[config.mk]
export PLATFORM = asap7
export DESIGN_NAME = data_back_serializer_flat
export DESIGN_NICKNAME = d
export VERILOG_FILES = /design/src/rtl/data_back_pkg.sv /design/src/rtl/data_back_serializer_if.sv /design/src/rtl/data_back_serializer_handshake.sv /design/src/rtl/data_back_serializer.sv /design/src/flat_wrapper.sv
export SDC_FILE = /design/constraint.sdc
export NUM_CORES = 1
export LEC_CHECK = 0
export ABC_CLOCK_PERIOD_IN_PS = 200
export BUFFER_PORTS_ARGS = -buffer_cell BUFx2_ASAP7_75t_R
export CORE_UTILIZATION = 51
export CORNER = BC
export CTS_CLUSTER_SIZE = 24
export DETAILED_ROUTE_END_ITERATION = 10
export GPL_ROUTABILITY_DRIVEN = 0
export PLACE_DENSITY = 0.76
export SETUP_SLACK_MARGIN = 15.0
export SLEW_MARGIN = 5
export SYNTH_ARGS = -nofsm -noshare
export SYNTH_HDL_FRONTEND = slang
export SYNTH_SLANG_ARGS = --single-unit
[constraint.sdc]
# times in ps, capacitances in fF
create_clock -name clk -period 200 [get_ports clk]
set_input_delay 0 -clock clk [delete_from_list [all_inputs] [get_ports clk]]
set_output_delay 0 -clock clk [all_outputs]
set_load 1 [all_outputs]
[src/rtl/data_back_pkg.sv]
// -----------------------------------------------------------------------------
// data_back_pkg
// Shared definitions for the data-back serializer: framing FSM state encoding,
// datapath widths, default header byte and the frame length.
// Build option: DATA_BACK_CHECKSUM_EN appends an XOR checksum byte to every
// frame. This changes the frame length from 21 bytes to 22 bytes.
// -----------------------------------------------------------------------------
package data_back_pkg;

   localparam int DATA_W         = 160;
   localparam int BYTE_W         = 8;
   localparam int NUM_DATA_BYTES = DATA_W / BYTE_W;

   localparam logic [BYTE_W-1:0] DEFAULT_HEADER_BYTE = 8'hA5;

   // A frame is the header byte followed by the data bytes, plus an
   // optional checksum byte at the end.
`ifdef DATA_BACK_CHECKSUM_EN
   localparam int FRAME_LEN = NUM_DATA_BYTES + 2;
`else
   localparam int FRAME_LEN = NUM_DATA_BYTES + 1;
`endif
   localparam int LAST_IDX = FRAME_LEN - 1;
   localparam int CNT_W    = $clog2(FRAME_LEN);

   typedef enum logic [2:0] {
      ST_IDLE,
      ST_FETCH,
      ST_LOAD,
      ST_SEND,
      ST_WAIT_DONE
   } state_e;

endpackage

[src/rtl/data_back_serializer_if.sv]
// -----------------------------------------------------------------------------
// data_back_serializer_if
// Bundles the serializer's FIFO read port and its UART byte port.
//   data_back_fifo_empty : FIFO empty flag
//   data_back_fifo_rd    : FIFO read strobe (one-cycle pulse)
//   data_back            : FIFO dout, valid the cycle after the read strobe
//   send_ready           : UART idle / able to accept a byte
//   start_send           : byte request to the UART
//   data_send            : byte to transmit
// Modports: master = serializer side, slave = FIFO/UART side.
// -----------------------------------------------------------------------------
interface data_back_serializer_if;

   logic                              data_back_fifo_empty;
   logic                              data_back_fifo_rd;
   logic [data_back_pkg::DATA_W-1:0]  data_back;
   logic                              send_ready;
   logic                              start_send;
   logic [data_back_pkg::BYTE_W-1:0]  data_send;

   modport master (
      input  data_back_fifo_empty, data_back, send_ready,
      output data_back_fifo_rd, start_send, data_send
   );

   modport slave (
      output data_back_fifo_empty, data_back, send_ready,
      input  data_back_fifo_rd, start_send, data_send
   );

endinterface

[src/rtl/data_back_serializer_handshake.sv]
// -----------------------------------------------------------------------------
// uart_byte_handshake
// Request/accept/done sequencing for one byte towards the UART, and the
// per-phase timeout counter.
//   clk, reset_n : clock, asynchronous active-low reset
//   send_phase   : framer is in SEND (request phase)
//   wait_phase   : framer is in WAIT_DONE (byte in flight)
//   send_ready   : UART idle flag
//   byte_valid   : request towards the UART (drives start_send)
//   byte_accept  : UART took the byte (send_ready seen low after request)
//   byte_done    : UART finished the byte (send_ready seen high again)
//   timeout      : the current phase has lasted ACK_TIMEOUT cycles
// ACK_TIMEOUT = 0 disables the timeout.
// -----------------------------------------------------------------------------
module uart_byte_handshake #(
   parameter int ACK_TIMEOUT = 255
) (
   input  logic clk,
   input  logic reset_n,
   input  logic send_phase,
   input  logic wait_phase,
   input  logic send_ready,
   output logic byte_valid,
   output logic byte_accept,
   output logic byte_done,
   output logic timeout
);

   localparam logic [7:0] TO_LAST = (ACK_TIMEOUT > 0) ? 8'(ACK_TIMEOUT - 1) : 8'd0;

   logic       req_driven;
   logic [7:0] phase_cnt;
   logic       progress;

   assign byte_valid  = send_phase;
   // A send_ready that is already low on the first SEND cycle is not an
   // accept. The request must first have been driven for one full cycle.
   assign byte_accept = send_phase && req_driven && !send_ready;
   assign byte_done   = wait_phase && send_ready;
   assign progress    = byte_accept || byte_done;
   // A phase that makes progress in its last allowed cycle does not time out.
   assign timeout     = (ACK_TIMEOUT != 0) && (send_phase || wait_phase) &&
                        !progress && (phase_cnt == TO_LAST);

   // NOTE: sequential state uses non-blocking assignments so every register
   // samples pre-edge values regardless of process evaluation order.
   always_ff @(posedge clk or negedge reset_n) begin
      if (!reset_n) begin
         req_driven <= 1'b0;
         phase_cnt  <= '0;
      end else begin
         req_driven <= send_phase;
         // Any phase change (progress, or leaving both phases) restarts the
         // count, so every entry into SEND or WAIT_DONE begins at zero.
         if (!(send_phase || wait_phase) || progress)
            phase_cnt <= '0;
         else
            phase_cnt <= phase_cnt + 8'd1;
      end
   end

endmodule

[src/rtl/data_back_serializer.sv]
// -----------------------------------------------------------------------------
// data_back_serializer
// Reads 160-bit words from the data-back FIFO and sends each one to the UART
// as a frame: HEADER_BYTE, then data_back[159:152] .. data_back[7:0].
// With DATA_BACK_CHECKSUM_EN defined, an XOR-of-data checksum byte follows
// the data bytes.
//   clk, reset_n     : clock, asynchronous active-low reset
//   bus (master)     : FIFO read port and UART byte port
//   busy             : state is not IDLE
//   frames_sent      : completed frames, wraps at 16 bits
//   ack_timeout_err  : sticky handshake timeout flag, cleared only by reset
// -----------------------------------------------------------------------------
module data_back_serializer
   import data_back_pkg::*;
#(
   parameter logic [BYTE_W-1:0] HEADER_BYTE = DEFAULT_HEADER_BYTE,
   parameter int                ACK_TIMEOUT = 255
) (
   input  logic                  clk,
   input  logic                  reset_n,
   data_back_serializer_if.master bus,
   output logic                  busy,
   output logic [15:0]           frames_sent,
   output logic                  ack_timeout_err
);

   state_e             state, state_next;
   logic [DATA_W-1:0]  shift_reg;
   logic [CNT_W-1:0]   byte_cnt;
   logic [BYTE_W-1:0]  data_send_q;
   logic [BYTE_W-1:0]  next_data;
   logic               last_byte;
   logic               send_phase, wait_phase;
   logic               byte_valid, byte_accept, byte_done, timeout;
`ifdef DATA_BACK_CHECKSUM_EN
   logic [BYTE_W-1:0]  checksum;
`endif

   assign send_phase = (state == ST_SEND);
   assign wait_phase = (state == ST_WAIT_DONE);
   assign last_byte  = (byte_cnt == CNT_W'(LAST_IDX));

   uart_byte_handshake #(.ACK_TIMEOUT(ACK_TIMEOUT)) u_handshake (
      .clk         (clk),
      .reset_n     (reset_n),
      .send_phase  (send_phase),
      .wait_phase  (wait_phase),
      .send_ready  (bus.send_ready),
      .byte_valid  (byte_valid),
      .byte_accept (byte_accept),
      .byte_done   (byte_done),
      .timeout     (timeout)
   );

   // Decoding outputs from the state register means an asynchronous reset
   // drops the read strobe and the byte request immediately.
   assign bus.data_back_fifo_rd = (state == ST_FETCH);
   assign bus.start_send        = byte_valid;
   assign bus.data_send         = data_send_q;
   assign busy                  = (state != ST_IDLE);

   // Just after the header, the first data byte is still at the top of the
   // shift register. After that, each advance shifts out one byte first.
   assign next_data = (byte_cnt == '0) ? shift_reg[DATA_W-1 -: BYTE_W]
                                       : shift_reg[DATA_W-BYTE_W-1 -: BYTE_W];

   always_ff @(posedge clk or negedge reset_n) begin
      if (!reset_n) state <= ST_IDLE;
      else          state <= state_next;
   end

   // NOTE: state_next gets a default before the case statement, so no path
   // leaves it unassigned and no latch is inferred.
   always_comb begin
      state_next = state;
      unique case (state)
         ST_IDLE:      if (!bus.data_back_fifo_empty) state_next = ST_FETCH;
         ST_FETCH:     state_next = ST_LOAD;
         ST_LOAD:      state_next = ST_SEND;
         ST_SEND: begin
            if (timeout)          state_next = ST_IDLE;
            else if (byte_accept) state_next = ST_WAIT_DONE;
         end
         ST_WAIT_DONE: begin
            if (timeout)          state_next = ST_IDLE;
            else if (byte_done)   state_next = last_byte ? ST_IDLE : ST_SEND;
         end
         default:      state_next = ST_IDLE;
      endcase
   end

   // NOTE: the 160-bit shift register is reset along with the control state,
   // so the register contents always have a defined value.
   always_ff @(posedge clk or negedge reset_n) begin
      if (!reset_n) begin
         shift_reg       <= '0;
         byte_cnt        <= '0;
         data_send_q     <= '0;
         frames_sent     <= '0;
         ack_timeout_err <= 1'b0;
`ifdef DATA_BACK_CHECKSUM_EN
         checksum        <= '0;
`endif
      end else begin
         if (state == ST_LOAD) begin
            shift_reg   <= bus.data_back;
            byte_cnt    <= '0;
            data_send_q <= HEADER_BYTE;
`ifdef DATA_BACK_CHECKSUM_EN
            checksum    <= '0;
`endif
         end else if (byte_done && !last_byte) begin
            byte_cnt <= byte_cnt + 1'b1;
`ifdef DATA_BACK_CHECKSUM_EN
            if (byte_cnt == CNT_W'(NUM_DATA_BYTES)) begin
               data_send_q <= checksum;
            end else begin
               data_send_q <= next_data;
               checksum    <= checksum ^ next_data;
               if (byte_cnt != '0) shift_reg <= shift_reg << BYTE_W;
            end
`else
            data_send_q <= next_data;
            if (byte_cnt != '0) shift_reg <= shift_reg << BYTE_W;
`endif
         end

         if (byte_done && last_byte) frames_sent <= frames_sent + 16'd1;
         if (timeout)                ack_timeout_err <= 1'b1;
      end
   end

endmodule

[src/flat_wrapper.sv]
// flat-port wrapper written by rule: the top's interface ports become plain ports
module data_back_serializer_flat import data_back_pkg::*;
#(
   parameter logic [BYTE_W-1:0] HEADER_BYTE = DEFAULT_HEADER_BYTE,
   parameter int                ACK_TIMEOUT = 255
)
  (clk, reset_n, busy, frames_sent, ack_timeout_err, bus_data_back_fifo_empty, bus_data_back, bus_send_ready, bus_data_back_fifo_rd, bus_start_send, bus_data_send);
  data_back_serializer_if bus_i ();
  input  logic clk;
  input  logic reset_n;
  output logic busy;
  output logic [15:0] frames_sent;
  output logic ack_timeout_err;
  input wire logic [$bits(bus_i.data_back_fifo_empty)-1:0] bus_data_back_fifo_empty;
  input wire logic [$bits(bus_i.data_back)-1:0] bus_data_back;
  input wire logic [$bits(bus_i.send_ready)-1:0] bus_send_ready;
  output wire logic [$bits(bus_i.data_back_fifo_rd)-1:0] bus_data_back_fifo_rd;
  output wire logic [$bits(bus_i.start_send)-1:0] bus_start_send;
  output wire logic [$bits(bus_i.data_send)-1:0] bus_data_send;
  assign bus_i.data_back_fifo_empty = bus_data_back_fifo_empty;
  assign bus_i.data_back = bus_data_back;
  assign bus_i.send_ready = bus_send_ready;
  assign bus_data_back_fifo_rd = bus_i.data_back_fifo_rd;
  assign bus_start_send = bus_i.start_send;
  assign bus_data_send = bus_i.data_send;
  data_back_serializer #(.HEADER_BYTE(HEADER_BYTE), .ACK_TIMEOUT(ACK_TIMEOUT)) u_core (.clk(clk), .reset_n(reset_n), .bus(bus_i), .busy(busy), .frames_sent(frames_sent), .ack_timeout_err(ack_timeout_err));
endmodule
# Word level (Yosys, flattened, before mapping)
# Index checks and enable logic that the tools add are counted.
classes:
  n_addsub: 3
  n_eq_ne: 9
  mux: 16
  reduce_logical: 22
op_table:
  columns: ["operator", "count"]
  rows:
  - ["$mux 160", 3]
  - ["$mux 8", 4]
  - ["$add 16x1->16 const B", 1]
  - ["$mux 3", 5]
  - ["$pmux 3 s5", 1]
  - ["$mux 5", 2]
  - ["$add 8x1->8 const B", 1]
  - ["$eq 8x8->1 const B", 1]
  - ["$logic_and 1x1->1", 7]
  - ["$eq 3x2->1 const B", 2]
  - ["$ne 3x1->1 const B", 2]
  - ["$add 5x1->5 const B", 1]
  - ["$eq 5x5->1 const B", 1]
  - ["$logic_not 5->1", 1]
  - ["$reduce_bool 5->1", 1]
  - ["$logic_not 1->1", 4]
  - ["$reduce_bool 2->1", 2]
  - ["$eq 3x1->1 const B", 1]
  - ["$eq 3x3->1 const B", 1]
  - ["$logic_not 3->1", 1]
  - ["$logic_or 1x1->1", 3]
  - ["$reduce_and 3->1", 1]
  - ["$reduce_bool 3->1", 1]
  - ["$mux 2", 1]
  - ["2 further kinds", 2]
word_totals:
  register_bits: 202
  inputBits: 164
  elab_cells: 58

# Logic depth before layout (Yosys ltp)
logic_depth:
  depth_word: 9
  depth_mapped: 9
  ltp_nobuf: 5

# Cells and area by module
# From an unflattened synthesis, not the netlist that was laid out.
hier_totals:
  hier_cells: 1276
  area_unflattened_um2: 169.055
modules_own_cells:
  columns: ["mod", "instances", "cells_each", "area_each_um2"]
  rows:
  - ["data_back_serializer", 1, 1236, 162.377]
  - ["uart_byte_handshake", 1, 40, 6.678]

# Worst setup path after synthesis
# No wires, ideal clock.
synth_path:
  path_kind: "reg-to-reg"
  startpoint: "register u_core.byte_cnt[0]"
  endpoint: "register u_core.shift_reg[100]"
  setup_ps: 14.7
  t_arrival_ps: 198.7
  path_slack_ps: -13.4
  path_stages_with_launch: 9
  path_buffers: 3
  period_less_slack_ps: 213.4
  path_cell_list: "DFFASRHQNx1 -> AND3x2 -> AND3x4 -> OA33x2 -> BUFx6f -> BUFx6f -> BUFx12f -> NAND2x1 -> OA21x2"
synth_between:
  elab_chain_cells: 5
synth_rtl:
  columns: ["element", "line", "source"]
  rows:
  - ["start, declared", "data_back_serializer.sv:29", "logic [CNT_W-1:0] byte_cnt;"]
  - ["start signal, assigned", "data_back_serializer.sv:113", "byte_cnt <= byte_cnt + 1'b1;"]
  - ["$eq 5x5->1", "data_back_serializer.sv:41", "assign last_byte = (byte_cnt == CNT_W'(LAST_IDX));"]
  - ["$logic_not 1->1", "data_back_serializer.sv:112", "end else if (byte_done && !last_byte) begin"]
  - ["$logic_and 1x1->1", "data_back_serializer.sv:112", null]
  - ["$reduce_bool 2->1 (no line)", null, null]
  - ["$reduce_and 2->1 (no line) *", null, null]
  - ["end signal, assigned", "data_back_serializer.sv:106", "shift_reg <= bus.data_back;"]
  - ["end signal, assigned", "data_back_serializer.sv:124", "if (byte_cnt != '0) shift_reg <= shift_reg << BYTE_W;"]
  - ["end, declared", "data_back_serializer.sv:28", "logic [DATA_W-1:0] shift_reg;"]
# Every way passes the cells marked *; elsewhere a longest branch is shown, timed or not.
# A chain may end at the register's enable or synchronous reset.

# Final worst setup path
layout_path:
  startpoint: "register u_core.state[1]"
  endpoint: "register u_core.shift_reg[74]"
layout_between:
  elab_chain_cells: 5
layout_rtl:
  columns: ["element", "line", "source"]
  rows:
  - ["start, declared", "data_back_serializer.sv:27", "state_e state, state_next;"]
  - ["start signal, assigned", "data_back_serializer.sv:69", "else state <= state_next;"]
  - ["$eq 3x3->1", "data_back_serializer.sv:40", "assign wait_phase = (state == ST_WAIT_DONE);"]
  - ["$logic_and 1x1->1", "data_back_serializer_handshake.sv:39", "assign byte_done = wait_phase && send_ready;"]
  - ["$logic_and 1x1->1", "data_back_serializer.sv:112", null]
  - ["$reduce_bool 2->1 (no line)", null, null]
  - ["$reduce_and 2->1 (no line)", null, null]
# Several ways; a longest one is shown, not always the timed one.

==> results.toml <==
[detailed_routing]
final_antenna_net_count = 0
first_pass_iters = 4
wire_per_inst_um = 2.18
drtIter0Drc = 371
viasPerCell = 6.67
drc = 0
wirelength_mm = 5.04
vias = 15468

[place]
post-place-ws_ps = -9.31
dp_cells = 1598
io_buffers = 191
place_hpwl_mm = 2.32
dpl_cell_area_um2 = 185

[clocking]
clk_latency_ps = 72
path_clk_slew_ps = 13
cts.sinks = 202
cts_made_buffers = 24
cts-root-buf = "BUFx4"
ctsHtreeMaxLevel = 1
cts_tree = "done"
ctsLongestPathBuffers = 3

[run_status]
status = "finished with violations"
violations = "setup timing"

[die]
start_util = 0.519
fp.dieH_um = 19.5
rows = 64
fp.dieW_um = 19.5
core_area_um2 = 302
io_pins = 192
dieArea_um2 = 382

[synthesis]
ys.flop_type = "DFFASRHQNx1"
synthTopCellsByArea = "DFFASRHQNx1 49%, OA21x2 10%, AO21x1 9.1%"
yosys.area.top_type = "DFFASRHQNx1"
ys_warn_count = 1
ys_types = 32
yosys.area.top_type_share = 0.488
synth_area_um2 = 157
ys_seq_elements = 202
syn_area_per_cell_um2 = 0.146
ys_async_sr_fraction = 1.00
synth_seq_area_share = 0.488
postSynthCellCount = 1072

[grt]
grt_pass1_wl_mm = 6.00
grt_max_degree = 41
grt_pass1_vias = 12346
grt.total_usage = 0.118
grt.overflow.total = 0

[sta]
min_period_ps = 221
rsz0062_at_grt = "yes"
clock_skew_ps = 5.39
fin_crit_sh = 1.10
fmax_mhz = 4520
setup_slack_ps = -21.0
tightest_slew_ps = 107
setup_viol = 170
slew_viol_final = 0
relSlewSlack = 0.665
fin_hold_ws_ps = 3.88
hold_viol_final = 0

[worst_setup_path]
start_kind = "register"
worst-endpoint-arrival_ps = 277
end_kind = "register"
required_ps = 256
path_class = "register to register"
critPathMaxFanout = 20

[finish]
area_delta_synth_final_pct = 55.7
seqCellArea_um2 = 76.6
final_cell_area_um2 = 244
layout.cells.non_filler = 2319
fill_cells = 1116
num-nets-final = 2342
multiInputGateArea_um2 = 71.8
largest_reg_flops = 160
n_antenna_cell = 0
drive_gt1_frac = 0.555

[flow_run]
maxCapViolCount = 0

[power]
power_mw = 10.1
irDropWorstVdd_v = 0.0135
p_leak_nw = 134
powerDensity_nw_per_um2 = 41500

[hold_path]
min_path_type = "primary input to register"
## worst paths after layout
kind                                         from                endpoint  slack, ps  cells after the start
setup / recovery                  u_core.state[1]    u_core.shift_reg[74]        -21                      7
hold / removal                   bus_data_back[5]     u_core.shift_reg[5]          4                      7
setup reg to reg                  u_core.state[1]    u_core.shift_reg[74]        -21                      7
hold reg to reg            u_core.ack_timeout_err  u_core.ack_timeout_err         38                      1
max in group asynchronous                 reset_n    u_core.shift_reg[73]        119                      7
min in group asynchronous                 reset_n      u_core.byte_cnt[4]         10                      6
## through the flow
| stage | util | TNS (ps) |
|---|---|---|
| finish | 0.808 | -2151 |
| global route | 0.808 | -2732 |
| CTS | 0.722 | -1191 |
| detailed placement | 0.612 | -548 |
| global placement | 0.612 | -401 |
| floorplan | - | -1983 |
## cell families after synthesis
logic type / after synthesis / share of synthesized area
xor+xnor: 15 / 0.0157
buf+inv: 118 / 0.0613
other cells: 1 / 0.000279
compound gates: 345 / 0.212
flops: 202 / 0.488
simple gates: 391 / 0.222
## Yosys cell counts, types with 4 or more instances
library cell  count
NAND2x1         162
BUFx2            29
AO22x1            8
OR2x2             5
BUFx3            26
XNOR2x2           9
OAI21x1          10
NOR2x1          145
XNOR2x1           4
AO21x1          164
DFFASRHQNx1     202
BUFx12f           4
OR3x1            16
AOI21x1           5
OA21x2          157
INVx1            43
AND3x1           17
AND2x2           25
OR5x1             4
BUFx6f           15
OR4x1             8
## worst max-delay path, cell delays in order, from the launching register on
cell and delay, ps:
DFFASRHQNx1 52, NAND2x2 9, OR3x2 26, OA33x2 33, BUFx6f 21, BUFx12f 19
NAND2x1 14, OA21x2 19
## power by group
part | total, mW | switching [mW] | internal, mW
Combinational | 5.74 | 2.62 | 3.11
Clock | 1.32 | 0.565 | 0.757
Sequential | 3.07 | 0.603 | 2.47
## area by class of cell
type                            instances  share of cell area
Tie cell                              202              0.0362
Clock buffer                           38              0.0245
Sequential cell                       202               0.313
Tap cell                              128              0.0153
Inverter                               43             0.00794
Multi-Input combinational cell        752               0.294
Clock inverter                          1            0.000418
Timing Repair Buffer                  953               0.308
## placed cells by master, fill, tap and decap left out, types with 3 or more instances in the layout
master / instances
AO22x1: 8
BUFx6f: 38
NAND2x2: 12
OR4x1: 8
OR3x1: 16
NOR2x1: 145
OAI21x1: 10
AND3x1: 14
OR5x1: 4
NAND2x1: 151
BUFx3: 43
INVx1: 39
OA21x2: 157
BUFx4: 5
AOI21x1: 5
BUFx2: 860
BUFx8: 29
XNOR2x1: 4
BUFx12f: 12
OR2x2: 5
BUFx4f: 3
AND2x2: 25
XNOR2x2: 9
AND3x4: 4
INVx2: 4
TIEHIx1: 202
AO21x1: 162
DFFASRHQNx1: 202
## routing by layer
layer  wire length, µm  vias to the layer above  GRT usage
M7                   0                        -          0
M6                   0                        0          0
M5                 261                        0     0.0265
M4                 575                      227     0.0269
M3                2760                     1484      0.246
M2                1450                     8212      0.276
M1                   -                     5545          -
## repair_timing
action | in CTS | in global routing
setup buffers | 6 | 2
endpoints found under the hold margin | 387 | 163
hold buffers | 332 | 335
pin swaps | 13 | 8
cloned | 7 | 0
endpoints found under the setup margin | 196 | 196
gates resized for setup | 43 | 19
Power figures use the tool's default switching activity.
